[config.mk]
export PLATFORM = ihp-sg13g2
export DESIGN_NAME = sync_signal_gen
export DESIGN_NICKNAME = d
export VERILOG_FILES = /design/src/rtl/sync_signal_pkg.sv /design/src/rtl/sync_signal_ch.sv /design/src/rtl/sync_signal_gen.sv
export SDC_FILE = /design/constraint.sdc
export NUM_CORES = 1
export LEC_CHECK = 0
export ABC_AREA = 1
export BUFFER_PORTS_ARGS = -buffer_cell sg13g2_buf_4
export CORE_ASPECT_RATIO = 1.1
export CORE_UTILIZATION = 30
export CTS_CLUSTER_DIAMETER = 30
export CTS_CLUSTER_SIZE = 8
export DETAILED_ROUTE_END_ITERATION = 7
export SLEW_MARGIN = 20
export SYNTH_ARGS = -nofsm -noshare
export SYNTH_HDL_FRONTEND = slang
export SYNTH_SLANG_ARGS = --single-unit
[constraint.sdc]
create_clock -name clk -period 1.35 [get_ports clk]
set_input_delay 0.2025 -clock clk [delete_from_list [all_inputs] [get_ports clk]]
set_output_delay 0.2025 -clock clk [all_outputs]
set_load 0.02 [all_outputs]
[src/rtl/sync_signal_pkg.sv]
// Shared mode and state encodings for the sync_signal_gen channels.
package sync_signal_pkg;

    typedef enum logic [1:0] {
        MODE_LEVEL    = 2'd0,
        MODE_ONESHOT  = 2'd1,
        MODE_PERIODIC = 2'd2,
        MODE_STRETCH  = 2'd3
    } mode_e;

    typedef enum logic [1:0] {
        ST_IDLE,
        ST_HIGH,
        ST_LOW
    } state_e;

endpackage

[src/rtl/sync_signal_ch.sv]
// One signal-generator channel: edge detect, shadowed config, IDLE/HIGH/LOW FSM.
// SYNC_SIGNAL_GEN_RETRIG_EN makes ONESHOT retriggerable while HIGH.
module sync_signal_ch
    import sync_signal_pkg::*;
#(
    parameter int unsigned CNT_W = 8
) (
    input  logic             clk,
    input  logic             reset_n,
    input  logic             enable,
    input  logic [1:0]       mode,
    input  logic [CNT_W-1:0] width,
    input  logic [CNT_W-1:0] period,
    output logic             signal_out,
    output logic             busy
);

`ifdef SYNC_SIGNAL_GEN_RETRIG_EN
    localparam bit RETRIG = 1'b1;
`else
    localparam bit RETRIG = 1'b0;
`endif

    localparam logic [CNT_W-1:0] ONE = CNT_W'(1);

    state_e           state_q, state_d;
    mode_e            mode_q, mode_d;
    logic [CNT_W-1:0] cnt_q, cnt_d;
    logic [CNT_W-1:0] weff_q, weff_d;
    logic [CNT_W-1:0] period_q, period_d;
    logic             en_q;
    logic             out_q, out_d;
    logic             busy_q, busy_d;
    logic             rise;
    logic             start;
    logic [CNT_W-1:0] weff_in;

    always_comb begin
        rise     = enable & ~en_q;
        weff_in  = (width == '0) ? ONE : width;
        state_d  = state_q;
        mode_d   = mode_q;
        cnt_d    = cnt_q;
        weff_d   = weff_q;
        period_d = period_q;
        out_d    = out_q;
        start    = 1'b0;

        case (state_q)
            ST_IDLE: begin
                out_d = 1'b0;
                cnt_d = '0;
                // Live mode decides how to start; shadows are captured only here.
                case (mode_e'(mode))
                    MODE_LEVEL:    out_d = enable;
                    MODE_ONESHOT:  if (rise)   begin start = 1'b1; cnt_d = weff_in - ONE; end
                    MODE_PERIODIC: if (enable) begin start = 1'b1; cnt_d = weff_in - ONE; end
                    MODE_STRETCH:  if (enable) begin start = 1'b1; cnt_d = weff_in;       end
                    default: ;
                endcase
                if (start) begin
                    state_d  = ST_HIGH;
                    out_d    = 1'b1;
                    mode_d   = mode_e'(mode);
                    weff_d   = weff_in;
                    period_d = period;
                end
            end
            ST_HIGH: begin
                case (mode_q)
                    MODE_ONESHOT: begin
                        if (RETRIG && rise) begin
                            cnt_d = weff_q - ONE;
                            out_d = 1'b1;
                        end else if (cnt_q == '0) begin
                            state_d = ST_IDLE;
                            out_d   = 1'b0;
                        end else begin
                            cnt_d = cnt_q - ONE;
                            out_d = 1'b1;
                        end
                    end
                    MODE_PERIODIC: begin
                        if (!enable) begin
                            state_d = ST_IDLE;
                            out_d   = 1'b0;
                            cnt_d   = '0;
                        end else if (cnt_q != '0) begin
                            cnt_d = cnt_q - ONE;
                            out_d = 1'b1;
                        end else if (period_q <= weff_q) begin
                            cnt_d = weff_q - ONE;
                            out_d = 1'b1;
                        end else begin
                            state_d = ST_LOW;
                            cnt_d   = period_q - weff_q - ONE;
                            out_d   = 1'b0;
                        end
                    end
                    MODE_STRETCH: begin
                        if (enable) begin
                            cnt_d = weff_q;
                            out_d = 1'b1;
                        end else if (cnt_q == '0) begin
                            state_d = ST_IDLE;
                            out_d   = 1'b0;
                        end else begin
                            cnt_d = cnt_q - ONE;
                            out_d = 1'b1;
                        end
                    end
                    default: begin
                        state_d = ST_IDLE;
                        out_d   = 1'b0;
                    end
                endcase
            end
            ST_LOW: begin
                if (!enable) begin
                    state_d = ST_IDLE;
                    out_d   = 1'b0;
                    cnt_d   = '0;
                end else if (cnt_q == '0) begin
                    state_d = ST_HIGH;
                    cnt_d   = weff_q - ONE;
                    out_d   = 1'b1;
                end else begin
                    cnt_d = cnt_q - ONE;
                    out_d = 1'b0;
                end
            end
            default: begin
                state_d = ST_IDLE;
                out_d   = 1'b0;
            end
        endcase

        busy_d = (state_d != ST_IDLE);
    end

    always_ff @(posedge clk or negedge reset_n) begin
        if (!reset_n) begin
            state_q  <= ST_IDLE;
            mode_q   <= MODE_LEVEL;
            cnt_q    <= '0;
            weff_q   <= '0;
            period_q <= '0;
            en_q     <= 1'b0;
            out_q    <= 1'b0;
            busy_q   <= 1'b0;
        end else begin
            state_q  <= state_d;
            mode_q   <= mode_d;
            cnt_q    <= cnt_d;
            weff_q   <= weff_d;
            period_q <= period_d;
            en_q     <= enable;
            out_q    <= out_d;
            busy_q   <= busy_d;
        end
    end

    assign signal_out = out_q;
    assign busy       = busy_q;

endmodule

[src/rtl/sync_signal_gen.sv]
// Multi-channel timed strobe/enable generator; NUM_CH independent sync_signal_ch copies.
// Optional macro SYNC_SIGNAL_GEN_RETRIG_EN selects retriggerable ONESHOT.
module sync_signal_gen
    import sync_signal_pkg::*;
#(
    parameter int unsigned NUM_CH = 4,
    parameter int unsigned CNT_W  = 8
) (
    input  logic                    clk,
    input  logic                    reset_n,
    input  logic [NUM_CH-1:0]       enable,
    input  logic [2*NUM_CH-1:0]     mode,
    input  logic [CNT_W*NUM_CH-1:0] width,
    input  logic [CNT_W*NUM_CH-1:0] period,
    output logic [NUM_CH-1:0]       signal_out,
    output logic [NUM_CH-1:0]       busy
);

    for (genvar i = 0; i < NUM_CH; i++) begin : g_ch
        sync_signal_ch #(
            .CNT_W(CNT_W)
        ) u_ch (
            .clk       (clk),
            .reset_n   (reset_n),
            .enable    (enable[i]),
            .mode      (mode[2*i +: 2]),
            .width     (width[CNT_W*i +: CNT_W]),
            .period    (period[CNT_W*i +: CNT_W]),
            .signal_out(signal_out[i]),
            .busy      (busy[i])
        );
    end

endmodule

[ihp-sg13g2_excerpts/config.mk]
# Some lines of ihp-sg13g2/config.mk
# A value set with ?= is a default, which the design's own settings replace.
export DONT_USE_CELLS += \
sg13g2_lgcp_1 \
sg13g2_sighold \
sg13g2_slgcp_1 \
sg13g2_dfrbp_2
export MIN_ROUTING_LAYER    ?= Metal2
export MAX_ROUTING_LAYER    ?= Metal5
[ihp-sg13g2_excerpts/tech.lef]
# Some lines of ihp-sg13g2/lef/sg13g2_tech.lef
LAYER Metal1
  TYPE ROUTING ;
  DIRECTION HORIZONTAL ;
  PITCH 0.42 ;
  WIDTH 0.16 ;
END Metal1
LAYER Metal2
  TYPE ROUTING ;
  DIRECTION VERTICAL ;
  PITCH 0.48 ;
  WIDTH 0.20 ;
END Metal2
LAYER Metal3
  TYPE ROUTING ;
  DIRECTION HORIZONTAL ;
  PITCH 0.42 ;
  WIDTH 0.20 ;
END Metal3
LAYER Metal4
  TYPE ROUTING ;
  DIRECTION VERTICAL ;
  PITCH 0.48 ;
  WIDTH 0.20 ;
END Metal4
LAYER Metal5
  TYPE ROUTING ;
  DIRECTION HORIZONTAL ;
  PITCH 0.42 ;
  WIDTH 0.20 ;
END Metal5
# Some lines of ihp-sg13g2/lef/sg13g2_stdcell.lef
SITE CoreSite
  CLASS CORE ;
  SIZE 0.48 BY 3.78 ;
END CoreSite
[ihp-sg13g2_excerpts/setRC.tcl]
# Some lines of ihp-sg13g2/setRC.tcl
# Resistance in kohm and capacitance in pF, per um of wire. Final timing uses extracted values instead.
set_layer_rc -layer Metal2 -resistance 2.53519E-03 -capacitance 1.69121E-04
set_layer_rc -layer Metal3 -resistance 1.54329E-03 -capacitance 1.82832E-04
set_layer_rc -layer Metal4 -resistance 6.31424E-04 -capacitance 1.66454E-04
set_layer_rc -layer Metal5 -resistance 6.84051E-04 -capacitance 8.57431E-05
set_wire_rc -signal -resistance 2.07259E-03 -capacitance 1.73072E-04
set_wire_rc -clock -resistance 2.48603E-03 -capacitance 1.44812E-04
[ihp-sg13g2_excerpts/cells.lib]
/* An excerpt, not the whole library; the values are those that the flow read. Cells: for some kinds
   of gate, the type with the most total area after synthesis of the first run. It also covers part
   of the worst setup path after synthesis of the first run. Delay tables are given for some arcs of
   that path, cut to the rows and columns near its slews and loads. Other cells, attributes and
   tables are omitted. */
/* ihp-sg13g2/lib/sg13g2_stdcell_typ_1p20V_25C.lib */
library (sg13g2_stdcell_typ_1p20V_25C) {
  delay_model : table_lookup;
  capacitive_load_unit (1,pf);
  leakage_power_unit : "1pW";
  time_unit : "1ns";
  voltage_unit : "1V";
  input_threshold_pct_fall : 50;
  input_threshold_pct_rise : 50;
  nom_temperature : 25;
  nom_voltage : 1.2;
  output_threshold_pct_fall : 50;
  output_threshold_pct_rise : 50;
  slew_lower_threshold_pct_fall : 20;
  slew_lower_threshold_pct_rise : 20;
  slew_upper_threshold_pct_fall : 80;
  slew_upper_threshold_pct_rise : 80;
  operating_conditions (sg13g2_stdcell_typ_1p20V_25C) {
    process : 1;
    temperature : 25;
    voltage : 1.2;
  }
  lu_table_template (TIMING_DELAY_7x7ds1) {
    variable_1 : input_net_transition;
    variable_2 : total_output_net_capacitance;
  }
  cell (sg13g2_a21oi_1) {
    area : 9.072;
    cell_leakage_power : 114.477;
    pin (Y) {
      direction : "output";
      function : "!((A1*A2)+B1)";
    }
    pin (A1) {
      direction : "input";
      capacitance : 0.00301392;
      rise_capacitance : 0.00298592;
      fall_capacitance : 0.00304192;
    }
    pin (A2) {
      direction : "input";
      capacitance : 0.00304949;
      rise_capacitance : 0.00309582;
      fall_capacitance : 0.00300316;
    }
    pin (B1) {
      direction : "input";
      capacitance : 0.00287829;
      rise_capacitance : 0.0029488;
      fall_capacitance : 0.00280779;
    }
  }
  cell (sg13g2_a21oi_2) {
    area : 14.5152;
    pin (Y) {
      direction : "output";
      function : "!((A1*A2)+B1)";
      timing () {
        related_pin : "A1";
        timing_sense : negative_unate;
        timing_type : combinational;
        cell_fall (TIMING_DELAY_7x7ds1) {
          index_1 ("0.0186, 0.0966");
          index_2 ("0.001, 0.0468");
          values ( \
            "0.0360945, 0.133629", \
            "0.0637239, 0.17566" \
          );
        }
      }
    }
    pin (A1) {
      direction : "input";
      capacitance : 0.00581304;
      rise_capacitance : 0.00575811;
      fall_capacitance : 0.00586796;
    }
    pin (A2) {
      direction : "input";
      capacitance : 0.00608028;
      rise_capacitance : 0.00617136;
      fall_capacitance : 0.0059892;
    }
    pin (B1) {
      direction : "input";
      capacitance : 0.00564011;
      rise_capacitance : 0.00578165;
      fall_capacitance : 0.00549856;
    }
  }
  cell (sg13g2_buf_8) {
    area : 23.5872;
    pin (X) {
      direction : "output";
      function : "A";
      timing () {
        related_pin : "A";
        timing_sense : positive_unate;
        timing_type : combinational;
        cell_fall (TIMING_DELAY_7x7ds1) {
          index_1 ("0.0186, 0.0966");
          index_2 ("0.001, 0.1872, 0.312");
          values ( \
            "0.0630408, 0.128584, 0.164302", \
            "0.100198, 0.166951, 0.202729" \
          );
        }
      }
    }
    pin (A) {
      direction : "input";
      capacitance : 0.00856578;
      rise_capacitance : 0.00870885;
      fall_capacitance : 0.00842272;
    }
  }
  cell (sg13g2_dfrbpq_1) {
    area : 48.9888;
    cell_leakage_power : 510.516;
    pin (Q) {
      direction : "output";
      function : "IQ";
      timing () {
        related_pin : "CLK";
        timing_sense : non_unate;
        timing_type : rising_edge;
        cell_fall (TIMING_DELAY_7x7ds1) {
          index_1 ("0.0186, 0.0966");
          index_2 ("0.001, 0.0234, 0.039");
          values ( \
            "0.154285, 0.209118, 0.243731", \
            "0.191894, 0.246853, 0.281603" \
          );
        }
      }
    }
    pin (CLK) {
      direction : "input";
      capacitance : 0.00276968;
      rise_capacitance : 0.00296935;
      fall_capacitance : 0.00253673;
    }
    pin (D) {
      direction : "input";
      capacitance : 0.00141962;
      rise_capacitance : 0.00140953;
      fall_capacitance : 0.00142972;
    }
    pin (RESET_B) {
      direction : "input";
      capacitance : 0.00508666;
      rise_capacitance : 0.00509659;
      fall_capacitance : 0.00507838;
    }
    ff (IQ,IQN) {
      clear : "RESET_B'";
      clocked_on : "CLK";
      next_state : "D";
    }
  }
  cell (sg13g2_inv_1) {
    area : 5.4432;
    cell_leakage_power : 63.0032;
    pin (Y) {
      direction : "output";
      function : "!(A)";
    }
    pin (A) {
      direction : "input";
      capacitance : 0.00286745;
      rise_capacitance : 0.0029192;
      fall_capacitance : 0.00281571;
    }
  }
  cell (sg13g2_nand2_1) {
    area : 7.2576;
    cell_leakage_power : 81.2456;
    pin (Y) {
      direction : "output";
      function : "!(A*B)";
    }
    pin (A) {
      direction : "input";
      capacitance : 0.00288593;
      rise_capacitance : 0.00292764;
      fall_capacitance : 0.00284422;
    }
    pin (B) {
      direction : "input";
      capacitance : 0.00297812;
      rise_capacitance : 0.00309603;
      fall_capacitance : 0.0028602;
    }
  }
  cell (sg13g2_nand2b_2) {
    area : 14.5152;
    pin (Y) {
      direction : "output";
      function : "!(!A_N*B)";
      timing () {
        related_pin : "B";
        timing_sense : negative_unate;
        timing_type : combinational;
        cell_fall (TIMING_DELAY_7x7ds1) {
          index_1 ("0.0186, 0.0966");
          index_2 ("0.001, 0.0468, 0.078");
          values ( \
            "0.0274965, 0.129096, 0.195818", \
            "0.0485484, 0.170376, 0.237851" \
          );
        }
      }
    }
    pin (A_N) {
      direction : "input";
      capacitance : 0.00219968;
      rise_capacitance : 0.00223209;
      fall_capacitance : 0.00216728;
    }
    pin (B) {
      direction : "input";
      capacitance : 0.00561566;
      rise_capacitance : 0.00570838;
      fall_capacitance : 0.00552294;
    }
  }
  cell (sg13g2_nor2_1) {
    area : 7.2576;
    cell_leakage_power : 82.9235;
    pin (Y) {
      direction : "output";
      function : "!(A+B)";
    }
    pin (A) {
      direction : "input";
      capacitance : 0.00304068;
      rise_capacitance : 0.00301218;
      fall_capacitance : 0.00306918;
    }
    pin (B) {
      direction : "input";
      capacitance : 0.00291906;
      rise_capacitance : 0.00299277;
      fall_capacitance : 0.00284534;
    }
  }
  cell (sg13g2_nor3_2) {
    area : 16.3296;
    pin (Y) {
      direction : "output";
      function : "!(A+B+C)";
      timing () {
        related_pin : "C";
        timing_sense : negative_unate;
        timing_type : combinational;
        cell_rise (TIMING_DELAY_7x7ds1) {
          index_1 ("0.0186, 0.0966");
          index_2 ("0.001, 0.0468, 0.078");
          values ( \
            "0.0462979, 0.253526, 0.390759", \
            "0.0695274, 0.282839, 0.420789" \
          );
        }
      }
    }
    pin (A) {
      direction : "input";
      capacitance : 0.00575969;
      rise_capacitance : 0.00569391;
      fall_capacitance : 0.00582547;
    }
    pin (B) {
      direction : "input";
      capacitance : 0.0057518;
      rise_capacitance : 0.00575015;
      fall_capacitance : 0.00575344;
    }
    pin (C) {
      direction : "input";
      capacitance : 0.00557185;
      rise_capacitance : 0.00574315;
      fall_capacitance : 0.00540054;
    }
  }
}
== Word-level counts from Yosys, hierarchy flattened ==
Index checks and enable logic that the tools add are counted.

* Add/sub/neg operators: 20
* $lt $le $gt $ge: 4
* Equal/unequal tests: 36
* Mux-type cells: 156
* Bitwise logic cells: 8
* Reductions and logical operators: 40

{| class="wikitable"
|+ Operators with widths
! kind !! number
|-
| $mux 8 || 44
|-
| $pmux 8 s3 || 12
|-
| $sub 8x1->8 const B || 16
|-
| $logic_not 8->1 || 8
|-
| $mux 2 || 32
|-
| $mux 1 || 48
|-
| $pmux 2 s3 || 8
|-
| $eq 2x2->1 const B || 20
|-
| $le 8x8->1 || 4
|-
| $reduce_bool 8->1 || 4
|-
| $sub 8x8->8 || 4
|-
| $eq 2x1->1 const B || 12
|-
| $pmux 1 s3 || 8
|-
| $logic_not 2->1 || 8
|-
| $reduce_and 2->1 || 8
|-
| $ne 4x3->1 const B || 3
|-
| $reduce_bool 3->1 || 4
|-
| $pmux 1 s2 || 4
|-
| $reduce_bool 2->1 || 4
|-
| $reduce_or 2->1 || 4
|-
| $and 1x1->1 || 4
|-
| $ne 4x1->1 const B || 1
|-
| $not 1->1 || 4
|}

* Bits in registers: 124
* Input port bits: 78
* Output and inout bits: 8
* Word-level logic and storage cells: 296

== Logic depth before layout (Yosys ltp) ==
Gate-level depths: netlist of the first run.

* Word-level depth: 8
* Depth in mapped cells: 17
* Mapped depth without buffers: 16

== By module ==
A second synthesis of the first run with hierarchy kept.

* Cells, all modules: 1473
* Area, all modules: 17483.5 sq um

{| class="wikitable"
|+ Modules (own cells, without submodules)
! module !! times used !! cells each !! area each (sq um) !! sequential area each (sq um)
|-
| sync_signal_ch at g_ch[0].u_ch ... || 2 || 369 || 4363.2 || 1518.7
|-
| sync_signal_ch at g_ch[2].u_ch || 1 || 371 || 4388.6 || 1518.7
|-
| sync_signal_ch at g_ch[3].u_ch || 1 || 364 || 4368.5 || 1518.7
|}

== Least setup slack after synthesis of the first run ==
Ideal clock, no wire load.

* Path kind: reg-to-reg
* Start: register g_ch[2].u_ch.cnt_q[0]
* End: register g_ch[2].u_ch.cnt_q[4]
* Library setup time: 0.122 ns
* Arrival: 1.351 ns
* Path slack: -0.123 ns
* Cell stages (with the launch flop): 15
* Period minus slack after synthesis: 1.473 ns
* Cells stage by stage: dfrbpq_1 > nor2_2 > nand3_1 > nor2_2 > nand2b_2 > nor3_2 > inv_4 > buf_8 > o21ai_1 > nor2b_2 > nand2_2 > nand3_1 > nand2_2 > nand2_2 > a21oi_2

* Cells in the longest elaborated chain, start to end: 5

{| class="wikitable"
|+ RTL lines
! item !! line !! text
|-
| start, declared || sync_signal_ch.sv:28 || <nowiki>logic [CNT_W-1:0] cnt_q, cnt_d;</nowiki>
|-
| start signal, assigned || sync_signal_ch.sv:154 || <nowiki>cnt_q <= cnt_d;</nowiki>
|-
| $sub 8x1->8, or another cell as far along || n/a ||
|-
| $mux 8, on equally long branches || sync_signal_ch.sv:75, sync_signal_ch.sv:104, sync_signal_ch.sv:88 ||
|-
| $mux 8, on equally long branches || sync_signal_ch.sv:101, sync_signal_ch.sv:84 ||
|-
| $pmux 8 s3 || sync_signal_ch.sv:70 || <nowiki>case (mode_q)</nowiki>
|-
| $pmux 8 s3 (*) || sync_signal_ch.sv:49 || <nowiki>case (state_q)</nowiki>
|}

Every way passes the cells marked *; elsewhere a longest branch is shown, timed or not.
A chain may end at the register's enable or synchronous reset.

== Final worst setup path of the first run ==
* Start: register g_ch[3].u_ch.cnt_q[1]
* End: register g_ch[3].u_ch.cnt_q[2]

* Cells in the longest elaborated chain, start to end: 5

{| class="wikitable"
|+ RTL lines
! item !! line
|-
| start, declared || sync_signal_ch.sv:28
|-
| start signal, assigned || sync_signal_ch.sv:154
|-
| $sub 8x1->8, or another cell as far along || n/a
|-
| $mux 8, on equally long branches || sync_signal_ch.sv:75, sync_signal_ch.sv:104, sync_signal_ch.sv:88
|-
| $mux 8, on equally long branches || sync_signal_ch.sv:101, sync_signal_ch.sv:84
|-
| $pmux 8 s3 || sync_signal_ch.sv:70
|-
| $pmux 8 s3 (*) || sync_signal_ch.sv:49
|}

Marked as above.

== The excerpt's cells in the synthesized netlist of the first run ==
{| class="wikitable"
|+ Cells by type
! library cell !! number !! area (sq um)
|-
| dfrbpq_1 || 124 || 6074.6
|-
| nand2_1 || 306 || 2220.8
|-
| a21oi_1 || 181 || 1642.0
|-
| nor2_1 || 200 || 1451.5
|-
| inv_1 || 221 || 1202.9
|-
| nor3_2 || 3 || 49.0
|-
| buf_8 || 2 || 47.2
|-
| a21oi_2 || 2 || 29.0
|-
| nand2b_2 || 1 || 14.5
|-
| other types (24) || 462 || 4710.3
|-
| total || 1502 || 17441.9
|}

== Worst setup path after synthesis of the first run, arc by arc ==
Ideal clock, no wire load.

* Path kind: reg-to-reg
* Clock arrival at the launching flip-flop: 0.0000 ns

{| class="wikitable"
|+ Arc by arc
! library cell !! timing arc !! transitions !! input transition (ns) !! fanout !! load capacitance (pF) !! arc delay (ns) !! output arrival (ns)
|-
| dfrbpq_1 || CLK->Q || rise->fall || 0.0000 || 3 || 0.0115 || 0.1710 || 0.1710
|-
| nor2_2 || A->Y || fall->rise || 0.0446 || 4 || 0.0142 || 0.0880 || 0.2590
|-
| nand3_1 || A->Y || rise->fall || 0.0792 || 3 || 0.0110 || 0.1288 || 0.3878
|-
| nor2_2 || B->Y || fall->rise || 0.1204 || 3 || 0.0144 || 0.1069 || 0.4947
|-
| nand2b_2 || B->Y || rise->fall || 0.0917 || 3 || 0.0108 || 0.0730 || 0.5677
|-
| nor3_2 || C->Y || fall->rise || 0.0567 || 9 || 0.0356 || 0.2164 || 0.7841
|-
| inv_4 || A->Y || rise->fall || 0.2552 || 2 || 0.0113 || 0.0599 || 0.8440
|-
| buf_8 || A->X || fall->fall || 0.0469 || 10 || 0.0288 || 0.0864 || 0.9304
|-
| o21ai_1 || B1->Y || fall->rise || 0.0272 || 3 || 0.0088 || 0.0568 || 0.9872
|-
| nor2b_2 || B_N->Y || rise->rise || 0.1237 || 2 || 0.0095 || 0.1506 || 1.1378
|-
| nand2_2 || B->Y || rise->fall || 0.0633 || 1 || 0.0028 || 0.0515 || 1.1893
|-
| nand3_1 || A->Y || fall->rise || 0.0260 || 1 || 0.0057 || 0.0416 || 1.2309
|-
| nand2_2 || A->Y || rise->fall || 0.0511 || 1 || 0.0055 || 0.0472 || 1.2781
|-
| nand2_2 || A->Y || fall->rise || 0.0350 || 1 || 0.0058 || 0.0317 || 1.3098
|-
| a21oi_2 || A1->Y || rise->fall || 0.0313 || 1 || 0.0014 || 0.0415 || 1.3514
|}

* Arrival: 1.3514 ns
* Required time: 1.2281 ns
* Path slack: -0.1233 ns

==> results.md, run 1 <==
STA:
- The maximum achievable frequency is between 600 and 700 MHz.
- Setup repair after global routing could not meet its margin everywhere.
- The max-fanout violation count is 1.
- The clock period minus final worst setup slack is 1.52 ns.
- The least setup slack across all paths after layout is -0.174 ns.
- The number of hold violations in the final report is 0.
- The worst pin sits at a relative slew slack of 0.858.
- The number of failing setup endpoints in the final timing report is 43.
- For the pin with the worst max-slew slack, the measured transition is 0.357 ns.
- The final cycle utilization of the critical path is 1.13.
- The final setup TNS is -3.51 ns.
- Clock skew on the completed layout was measured at 0.00627 ns.
- The max-slew violation total from the final report is 0.

Synth:
- The portion of synthesized area spent on multiplexers is 0.00312.
- Of the total synthesized cell area, the portion taken by XOR and XNOR cells is 0.0474.
- The flop and latch count out of synthesis is approximately 120.
- The number of nets in the synthesized netlist is 1580.
- In the post-synthesis netlist, the biggest area contributors are dfrbpq_1 (35%), nand2_1 (13%), a21oi_1 (9.4%).
- The leading area contributor after synthesis is dfrbpq_1.
- The synthesized-area fraction occupied by and/or/nand/nor cells is 0.303.
- Synthesis produced a netlist whose cell count is 1502.
- The share of the Yosys chip area taken by registers is 0.348.
- The share of the synthesized area in compound gates (AO/OA/AOI/OAI) was 0.193.
- Of the post-synthesis cell area, the dominant cell type holds 0.348.
- The synthesized netlist occupies a cell area of 17400 um^2.
- For this run, the number of Yosys warnings is 1.
- The largest family of logic cells by synthesized area is simple AND/OR/NAND/NOR gates.
- The number of distinct standard cells referenced by the synthesized netlist is 33.
- The synthesized area per cell is roughly 12 um^2.

Detailed routing:
- The number of DRC violations after detailed-routing iteration 0 is 867.
- The via density per instance is 5.68.
- The number of routed nets with antenna violations is 0.
- The routed length per placed instance is ~22 um.
- The detailed router placed 11701 vias in this run.
- For this run, design rule violations remaining after detail routing come to 0.
- After detailed routing, the total wire length is ~46 mm.
- The detailed-routing iteration count for the pre-antenna-repair pass is 5.

Final layout:
- Relative to the synthesized area, the layout overhead comes to 42.3%.
- In the layout the commonest cells are buf_1 (397), inv_1 (211), nand2_1 (202), nor2_1 (164), a21oi_1 (133).
- In the final layout, the share of cells above drive strength 1 is 0.233.
- The number of diodes is 0.
- The sequential cell area in the final layout is approximately 6100 um^2.
- The leading cell type in the layout, fill and taps excluded is buf_1.
- The final layout net count is ~2100.
- The number of fillers in the final layout is 3589.
- The multi-input combinational cells in the finished layout cover a total of 10400 um^2.

Floorplanning:
- The vertical die dimension is 288 um.
- The floorplan has 66 rows.
- The die outline area is 76300 um^2.
- The initial core utilization is 0.305.
- The design received a total of 0 well taps at floorplan.
- The placeable core area is 57200 um^2.
- The count of pins on the block boundary is 86.
- The horizontal extent of the die is 265 um.

Setup path:
- At the worst endpoint, the arrival time is 1.77 ns.
- The classification of the worst setup path is reg -> reg.
- The data required time of the worst path is 1.60 ns.
- The worst register-to-register path has a depth of 17.
- The worst register-to-register path begins at g_ch[3].u_ch.cnt_q[1].
- The most critical setup path has its startpoint at g_ch[3].u_ch.cnt_q[1].
- In this run the critical register-to-register path is captured at g_ch[3].u_ch.cnt_q[2].
- Of all nets on the critical path, the largest fanout is 3.
- The minimum setup slack among reg-to-reg paths is -0.17 ns.
- The most critical setup path has its endpoint at g_ch[3].u_ch.cnt_q[2].
- The worst setup path is launched from a flop.
- The worst setup path is captured at a flop.

Run status:
- The flow ran to the end, but the final reports show violations.
- The checks that failed: fanout limit, setup timing.

CTS:
- Counting the buffers created by CTS gives 49.
- The root buffer cell chosen for the clock tree is buf_8.
- The register clock-pin slew on the reported worst setup and hold paths is 0.03 ns.
- The later pin in the worst-skew pair is clocked with a latency of 0.37 ns.
- The H-tree was split into 5 levels.
- TritonCTS built the clock tree.
- The largest buffer count on any clock path is 3.
- The total clock sinks is 124.

Power and ir drop:
- After layout, the design draws a total of 26600 uW.
- Dividing total power by cell area gives a power density of 1070 nW/um^2.
- The static leakage is around 2.2 uW.
- The worst ir drop on vdd is roughly 24000 uV.

Flow run:
- The tool flagged a number of max-cap violations equal to 0.

Global route:
- The number of antenna violations at the first check in global routing is 0.
- The aggregate global routing overflow is 0.
- The pin count of the biggest net entering global routing is 17.
- The number of global-route vias before repair is 11420.
- The first-pass GRT wire length is between 70 and 80 mm.
- Across every metal layer, demand over resource in global routing totals 0.0777.

Hold path:
- The kind of path behind the tightest hold check is in -> reg.

Placement:
- Buffers placed on the I/O ports in this run total 85.
- The HPWL after detailed placement is approximately 35 mm.
- The global placer's final weighted congestion is 0.509.
-- synth_stat cells --
library cell  instances
nor3_1               24
and2_1                5
a22oi_1              45
inv_1               221
nand3b_1              7
dfrbpq_1            124
a221oi_1              8
xor2_1               21
inv_2                 6
nor2_1              200
nor2b_2               1
buf_8                 2
nand2b_2              1
o21ai_1             108
or2_1                 1
nand2_2               6
buf_4                 6
buf_2                 7
nand3_1              60
nand2_1             306
nand4_1               6
nand2b_1             17
a21o_1                9
nor3_2                3
inv_4                 4
a21oi_1             181
a21oi_2               2
nor4_1                9
buf_1                48
nor2b_1              16
nor2_2                9
xnor2_1              36
mux2_1                3
-- state kept, by name, indices dropped and copies added (netlist names) --
name                  count
g_ch.u_ch.period_q       32
g_ch.u_ch.cnt_q          32
g_ch.u_ch.weff_q         32
g_ch.u_ch.signal_out      4
g_ch.u_ch.mode_q          8
g_ch.u_ch.en_q            4
g_ch.u_ch.state_q         8
g_ch.u_ch.busy            4
-- cell families after synthesis --
logic type / Yosys count
buffers and inverters: 294
DFF: 124
xor gates and xnor gates: 57
AOI/OAI and AO/OA: 353
and+or+nand+nor: 671
muxes: 3
-- what timing repair did --
item / CTS / global route
hold buffers: 17 / 2
setup buffers: 59 / 41
gates cloned: 0 / 0
setup endpoints to repair: 47 / 70
hold endpoints to repair: 17 / 2
pin swaps: 65 / 81
resized for setup: 96 / 169
-- worst max-delay path: stages, from the launching register on --
cell and delay (ns):
dfrbpq_2 0.18, nor2_2 0.08, buf_1 0.09, buf_1 0.07
buf_2 0.07, buf_2 0.07, buf_1 0.06, buf_1 0.07
buf_1 0.06, buf_1 0.07, xnor2_1 0.08, nor2_2 0.10
nor2_1 0.05, a21oi_1 0.10, o21ai_1 0.08, nand2_1 0.05
nand2_1 0.06, a21oi_1 0.07
-- cell type report --
cell class,count,area share
Clock buffer,52,0.0615
Clock inverter,4,0.000877
Multi-Input combinational cell,1084,0.420
Inverter,231,0.0542
Sequential cell,124,0.246
Timing Repair Buffer,565,0.217
-- metal layers --
layer,share of wire,routed length (um),global-route usage
Metal2,0.55,25100,0.205
Metal3,0.40,18200,0.114
Metal4,0.049,2210,0.000736
Metal5,0.00048,22,0
-- stage by stage --
stage | utilization | instance area, um^2 | worst slack, ns | std cells | hold WS (ns)
detailed placement | 0.369 | 21100 | -0.206 | 1896 | 0.300
global placement | 0.369 | 21100 | -0.131 | 1896 | 0.296
floorplan | - | 17600 | -0.119 | 1502 | 0.235
CTS | 0.416 | 23800 | -0.123 | 2026 | 0.00163
global route | 0.434 | 24800 | -0.257 | 2060 | 0.000136
finish | 0.434 | 24800 | -0.174 | 2060 | 0.0199
-- how the worst min path moves through the flow --
| stage | cells after the start | to | startpoint | slack [ns] |
|---|---|---|---|---|
| final | 3 | g_ch[2].u_ch.period_q[3] | period[19] | 0.02 |
| after global routing | 3 | g_ch[2].u_ch.period_q[3] | period[19] | 0.0001 |
| after CTS | 2 | g_ch[0].u_ch.period_q[7] | period[7] | 0.002 |
| after detailed placement | 2 | g_ch[0].u_ch.weff_q[7] | g_ch[0].u_ch.weff_q[7] | 0.30 |
| after global placement | 2 | g_ch[1].u_ch.period_q[7] | g_ch[1].u_ch.period_q[7] | 0.30 |
| after floorplan | 0 | g_ch[0].u_ch.en_q | enable[0] | 0.23 |
-- where the power goes --
part / switching (uW) / internal [uW] / total, uW
registers: 743 / 7200 / 7950
clock network: 1510 / 3540 / 5060
logic: 7700 / 5930 / 13600
total: 9960 / 16700 / 26600
Power figures use the tool's default switching activity.
==> run 2, diff against run 1 <==
- PLACE_DENSITY: default -> 0.54
==> run 2 against run 1 <==
- clock skew up 0.0013 ns
- largest power group unchanged
- critical endpoint is now g_ch[1].u_ch.cnt_q[1]
- the flow still finishes with violations (fanout limit, setup timing)
- final cell count up 0.83%
- setup slack worse by 0.014 ns
==> results.md, run 2 (same netlist as run 1, synthesis figures left out) <==
Hold path:
- The path class of the tightest hold or removal check is in -> reg.
- Counting instances, the worst hold path has a depth of 3.

Detailed routing:
- The number of DRC violations after detailed-routing iteration 0 is 693.
- The routed length per placed instance is 22.4 um.
- Once detail routing completed, the nets flagged for antenna violations numbered 0.
- The overall routed net length is between 40 and 50 mm.
- The residual DRC count is 0.
- The detailed-routing iteration count for the pre-antenna-repair pass is 4.
- For this block, the via count after detailed routing is ~12000.
- After detailed routing, the number of vias per cell comes to between 5 and 6.

Run status:
- The checks that failed: fanout limit, setup timing.
- The flow ran to the end, but the final reports show violations.

Setup path:
- The classification of the worst setup path is reg -> reg.
- The signal on the critical path passes through nor3_2, nand2_2, nor2_2, nand2b_1, nor2_2, nand2_2, inv_4, nand3_1, buf_8, buf_8, nand2b_1, nand2_1, nand2_2, nand2_2, a22oi_1.
- The critical register-to-register path startpoint is g_ch[1].u_ch.cnt_q[1].
- The stage delay of the slowest cell on the critical path is 0.18 ns.
- The most prevalent standard cell on the critical path is nand2_2.
- The endpoint of the most critical setup path is g_ch[1].u_ch.cnt_q[1].
- In this run the register-to-register setup slack is -0.19 ns.
- The data arrival time of the critical path is 1.77 ns.
- For this design, the slowest cell found on the critical path is dfrbpq_2.
- The critical path starts at g_ch[1].u_ch.cnt_q[1].
- Of all nets on the critical path, the largest fanout is 7.
- The kind of capture point of the worst setup path is a flop.
- STA puts the critical path data required time at 1.58 ns.
- The worst setup path is launched from a flop.
- The depth of the worst register-to-register path is 15.
- The endpoint of the worst register-to-register path is g_ch[1].u_ch.cnt_q[1].

STA:
- The max-slew violation total from the final report is 0.
- The clock period minus final worst setup slack is 1.54 ns.
- The max-fanout violation count is 1.
- Setup repair after global routing could not meet its margin everywhere.
- Of the available clock period, the critical path in the final layout requires 1.14.
- The number of hold violations in the final report is 0.
- For the pin with the worst max-slew slack, the measured transition is 0.275 ns.
- Setup violations remaining at the end of the flow were counted as 41.
- The worst clock skew is 0.00755 ns.
- The remaining max-slew budget at the tightest pin is 0.890.
- Static timing analysis puts the maximum clock frequency at between 600 and 700 MHz.
- The final setup TNS is -2.51 ns.
- In the post-route analysis, the smallest setup slack over all paths is -0.188 ns.

CTS:
- The number of clock buffers inserted by TritonCTS is 49.
- The largest buffer count on any clock path is 3.
- The clock tree synthesis step divided the H-tree into 5 levels.
- The tree is rooted in a buf_8.
- The CTS tree is built.
- The clock insertion delay at the later pin of the skew report is 0.37 ns.
- For this design, the sink count on the clock tree is between 100 and 150.
- Clock-pin slew was measured on the worst setup and hold paths at 0.02 ns.

Power and ir drop:
- VDD sags by at most 36500 uV.
- Dividing total power by cell area gives a power density of 1070 nW/um^2.
- For this design the static power due to leakage is 2.15 uW.

Flow run:
- The number of max-cap violations is 0.

Floorplanning:
- The horizontal extent of the die is 265 um.
- 86 I/O pins were placed.
- The die covers 76300 um^2.
- The placeable core area is between 50000 and 60000 um^2.
- Row generation in the floorplan step produced 66 rows.
- The flow inserted 0 tap cells.
- The die is between 200 and 300 um tall.
- The initial utilization of the core area, before any placement, comes to 0.305.

Global route:
- The global routing usage summed across all routing layers is 0.0795.
- Entering global routing, the biggest net connects 17 pins.
- The first global-routing pass estimated 71.9 mm of wire.
- The number of global-route vias before repair is 11450.
- Global routing finished with a remaining overflow of 0.
- The number of antenna violations at the first check in global routing is 0.

Final layout:
- In the layout the commonest cells are buf_1 (398), inv_1 (209), nand2_1 (207), nor2_1 (166), a21oi_1 (135).
- The relative area change from synthesis to final layout is 43.8%.
- The share of post-route cells with drive strength above 1 is 0.233.
- The final layout net count is 2151.
- The number of diodes is 0.
- For this run, the share of the core covered by cells in the final layout is 0.438.
- In the final layout, the registers with the most flip-flops are g_ch.u_ch.cnt_q (32), g_ch.u_ch.period_q (32), g_ch.u_ch.weff_q (32).
- Leaving out fill and tap cells, the most frequent cell in the layout is buf_1.

Placement:
- In this run the tool buffered the top-level ports with 85 buffer cells.
- Once detailed placement completed, the half-perimeter wirelength came to between 30 and 40 mm.
- Routability-driven placement finished with a final weighted congestion of 0.498.
==> run 2: cell count changes in the layout (fill, tap and decap cells not counted), moves of 3 or more <==
| cell | change |
|---|---|
| dfrbpq_1 | -3 |
| buf_8 | +8 |
| nand2_2 | -5 |
| dlygate4sd3_1 | +8 |
| nand2_1 | +5 |
| dfrbpq_2 | +3 |
==> run 2: final cells by class <==
type	instances	area, um^2
repair buffers	583	5690
clock inverters	4	21.8
flip-flops and latches	124	6130
multi-input cells	1084	10400
inverters	231	1360
clock buffers	51	1520
fillers	3709	32100
==> run 2: through the flow <==
stage	total power, uW	instances	instance area (um^2)	setup slack (ns)	hold WS (ns)
2_1_floorplan	15000	1502	17600	-0.119	0.235
3_3_place_gp	19100	1913	21300	-0.171	0.294
3_5_place_dp	19200	1913	21300	-0.182	0.298
4_1_cts	25700	2051	24300	-0.109	0.00234
5_1_grt	28600	2077	25100	-0.288	0.00446
6_report	26800	2077	25100	-0.188	0.0281
==> run 2: report_power, final <==
part | total (uW) | switching (uW) | internal (uW)
registers | 7970 | 756 | 7210
clock network | 5050 | 1510 | 3540
logic | 13700 | 7750 | 6000
total | 26800 | 10000 | 16700
==> run 2: worst max-delay path: cells and delay by family, from the launching register on <==
kind,cells,cell delay [ns]
buffers and inverters,3,0.27
DFF,1,0.18
AOI/OAI and AO/OA,1,0.09
and+or+nand+nor,11,0.88
==> run 2: timing repair <==
action | CTS | global route
setup buffers | 62 | 38
endpoints found under the setup margin | 47 | 55
hold buffers | 25 | 2
hold endpoints to repair | 25 | 2
pin swaps | 64 | 69
resized for setup | 143 | 130
==> run 2: worst min-delay path by stage <==
stage | startpoint | end | slack (ns)
floorplan | enable[0] | g_ch[0].u_ch.en_q | 0.23
global route | period[23] | g_ch[2].u_ch.period_q[7] | 0.004
finish | period[19] | g_ch[2].u_ch.period_q[3] | 0.03
detailed placement | g_ch[0].u_ch.weff_q[7] | g_ch[0].u_ch.weff_q[7] | 0.30
CTS | period[7] | g_ch[0].u_ch.period_q[7] | 0.002
global placement | g_ch[2].u_ch.period_q[3] | g_ch[2].u_ch.period_q[3] | 0.29
==> run 2: per-layer routing <==
layer	routed length [um]	global-route usage
Metal2	25700	0.205
Metal3	19200	0.121
Metal4	1670	0
Metal5	27	0
==> run 3, diff against run 2 <==
- SYNTH_HIERARCHICAL: default -> 1
==> run 3 against run 2 <==
- the flow still finishes with violations (fanout limit, setup timing)
- critical path type unchanged
- wire length increased by 2.4%
- sequential share of layout area down 0.94 points
- largest cell class unchanged
- combinational power up 12%
- final cell count rose by 4.4%
- count of clock-buffer cells in the layout fell by 2
- hold slack better by 0.0047 ns
- area after synthesis up 0.24%
- clock power about the same
==> results.md, run 3 <==
Run status:
- The run finished, with violations left.
- The final reports fail on fanout limit, setup timing.

CTS:
- The number of clock buffers inserted by TritonCTS is 49.
- The total clock sinks is 124.
- Clock-pin slew was measured on the worst setup and hold paths at 0.03 ns.
- The buffer cell driving the clock tree root is buf_8.
- The clock passes through at most 3 buffers.
- CTS built an H-tree with a depth of 5.
- The CTS tree is built.
- The clock insertion delay at the later pin of the skew report is 0.37 ns.

Power and ir drop:
- In this run the static leakage power is ~2.1 uW.
- For this design the total switching power over the nets is around 11000 uW.
- The power density relative to cell area is 1090 nW/um^2.
- The overall power consumption is 28400 uW.
- Of the total power, combinational logic draws 0.539.
- Of the total power, the share spent switching nets is 0.380.
- Of the total power, the clock network draws 0.178.
- Across the VDD grid, the largest voltage drop is 32800 uV.
- The part of the power in registers is 0.282.
- The cell-internal power is 17600 uW.

Placement:
- The global placer's final weighted congestion is 0.487.
- Detailed placement ended at an HPWL of 37.1 mm.
- The post-placement cell area is about 22000 um^2.
- The count of buffers added on input and output ports is 85.
- Once placement completed, the tool counted placed cells totaling 1991.

Synth:
- The most numerous cell in the Yosys netlist is nand2_1.
- The netlist uses 32 different library cells.
- The leading area contributor after synthesis is dfrbpq_1.
- The mapped netlist covers 17500 um^2.
- The commonest register cell after synthesis is dfrbpq_1.
- The synthesized area per cell is ~12 um^2.
- In this run, synthesis produced a sequential element count of around 120.
- The count of yosys warnings during synthesis is 7.
- The area share of the largest cell type after synthesis is 0.347.
- The number of nets in the synthesized netlist is 1551.
- The gate count after technology mapping is 1473.
- Sorting the synthesized cells by area gives the leading types as dfrbpq_1 (35%), nand2_1 (12%), a21oi_1 (9.6%).
- The commonest cells after synthesis are nand2_1 (297), inv_1 (216), a21oi_1 (185).
- For this run, the register share of the synthesized area comes to 0.347.

Global route:
- The first global-routing pass estimated 75.3 mm of wire.
- The aggregate global routing overflow is 0.
- The number of global-route vias before repair is 12129.
- The pin count of the biggest net entering global routing is 17.
- In the global route stage, overall resource usage came out at 0.0814.
- The number of antenna violations at the first check in global routing is 0.

Setup path:
- In this run the worst path has a maximum fanout of 6.
- STA classifies the critical path endpoint as a flop.
- The classification of the worst setup path is reg -> reg.
- The worst setup path is launched from a flop.
- Data arrives at the worst endpoint at 1.70 ns.
- STA puts the critical path data required time at 1.59 ns.

Final layout:
- The largest registers in the layout are g_ch.u_ch/cnt_q (32), g_ch.u_ch/period_q (32), g_ch.u_ch/weff_q (32).
- The final standard cell count with taps included and fillers excluded is 2169.
- Leaving out fill and tap cells, the most frequent cells in the layout are buf_1 (479), inv_1 (202), nand2_1 (199), nor2_1 (153), a21oi_1 (126).
- The number of diodes is 0.
- The leading cell type in the layout, fill and taps excluded is buf_1.
- With fillers left out, the area of the finished cells amounts to 26100 um^2.
- In the final layout, the share of cells above drive strength 1 is 0.233.
- The final layout net count is 2245.
- From synthesis to final layout, the design area changed by 49.3%.

Floorplanning:
- The region available for standard cell placement spans ~57000 um^2.
- The vertical die dimension is 288 um.
- The horizontal extent of the die is between 200 and 300 um.
- In this run the count of I/O pins placed on the die edge is 86.
- The total number of placement rows is 66.
- The initial utilization of the core area, before any placement, comes to 0.305.
- Tap insertion was completed with 0 tapcells.
- The die outline area is ~76000 um^2.

Detailed routing:
- Dividing the detail-routed via count by the number of cells gives 5.50.
- Wires add up to 47.7 mm.
- After the first detailed-routing iteration, the DRC count stood at 668.
- The detailed-routing iteration count for the pre-antenna-repair pass is 5.
- The routed length per placed instance is 22.0 um.
- The residual DRC count is 0.
- The detailed-route via count is between 10000 and 15000.
- The number of routed nets with antenna violations is 0.

STA:
- The worst hold slack is 0.0328 ns.
- The number of hold violations in the final report came to 0.
- The routed design could run at a clock period as short as 1.46 ns.
- The actual slew at the worst max-slew pin is between 0.3 and 0.4 ns.
- The max-slew violation total from the final report is 0.
- The final cycle utilization of the critical path is 1.08.
- Setup repair after global routing could not meet its margin everywhere.
- Across the routed clock network, the largest skew measured is 0.00759 ns.
- The maximum achievable frequency is 683 MHz.
- The number of failing setup endpoints in the final timing report is 42.
- The remaining max-slew budget at the tightest pin is 0.871.
- The max-fanout violation count is 1.
- Setup slack on the critical path of the routed design comes to -0.114 ns.

Hold path:
- The worst hold path belongs to the class in -> reg.

Flow run:
- The number of max-cap violations is 0.
-- run 3: cell types whose count changed in the layout (fill, tap and decap cells not counted), moves of 8 or more --
cell      previous run  this run
a21oi_1            135       126
a21oi_2             48        61
buf_1              398       479
nand2_1            207       199
nand2b_1            15        25
nor2_1             166       153
nor2_2              43        34
nor4_2               2        13
xnor2_1             36        48
-- run 3: area by class of cell --
cell class	count	area (um^2)
sequential	124	6130
clock inverter	4	21.8
timing repair buffer	666	6230
clock buffer	49	1500
fill	3616	31300
inverter	228	1360
multi-input combinational	1098	10900
-- run 3: cell families (layout without fill, tap and decap cells) --
logic type      after synthesis  in the layout  share of synthesized area
compound gates              359            359                      0.195
flops                       124            124                      0.347
buf+inv                     251            947                     0.0866
mux                          10             10                     0.0104
simple gates                659            659                      0.303
xor+xnor                     70             70                     0.0581
-- run 3: metrics by stage --
step                setup TNS [ns]  worst slack [ns]  utilization
floorplan                   -0.461           -0.0596            -
global placement             -2.70            -0.172        0.384
detailed placement           -3.19            -0.132        0.384
CTS                          -1.31           -0.0841        0.437
global route                 -8.09            -0.240        0.455
finish                       -2.50            -0.114        0.455
-- run 3: critical path, cell delays in order (launching register included) --
cell	delay, ns
dfrbpq_2	0.19
nor3_2	0.12
nand2b_2	0.08
nor2_2	0.08
nand2b_2	0.06
nor2_2	0.07
nand2_2	0.13
buf_8	0.12
buf_1	0.07
o21ai_1	0.13
a21oi_1	0.09
nand2_1	0.06
a21oi_2	0.03
a22oi_1	0.08
-- run 3: metal layers --
| layer | vias up | GRT usage | wire, um |
|---|---|---|---|
| Metal3 | 313 | 0.126 | 19700 |
| Metal4 | 0 | 0.00350 | 2190 |
| Metal1 | 6296 | - | - |
| Metal5 | - | 0 | 0 |
| Metal2 | 5315 | 0.203 | 25800 |
-- run 3: power by group through the flow --
stage	Combinational, uW	Clock (uW)	Sequential, uW
finish	15300	5060	8020
global route	16900	5320	8170
CTS	13900	5110	7970
detailed placement	12300	0	7950
global placement	12300	0	7940
floorplan	7010	0	8040
-- run 3: final timing paths --
kind / from / end / slack (ns) / cells past startpoint
min in group asynchronous: reset_n / g_ch[0].u_ch/period_q[1] / 0.16 / 2
worst max register to register: g_ch[3].u_ch/cnt_q[1] / g_ch[3].u_ch/cnt_q[6] / -0.11 / 13
worst min register to register: g_ch[2].u_ch/cnt_q[7] / g_ch[2].u_ch/cnt_q[7] / 0.30 / 2
worst max-delay path: g_ch[3].u_ch/cnt_q[1] / g_ch[3].u_ch/cnt_q[6] / -0.11 / 13
worst min-delay path: period[18] / g_ch[2].u_ch/period_q[2] / 0.03 / 3
max in group asynchronous: reset_n / g_ch[0].u_ch/state_q[0] / 0.78 / 3
-- run 3: what timing repair did --
action                     in CTS  in global routing
setup endpoints to repair      46                 71
gates resized for setup       151                152
setup buffers                  60                 44
hold buffers                   26                  5
pin swaps                      63                 92
hold endpoints to repair       26                  5
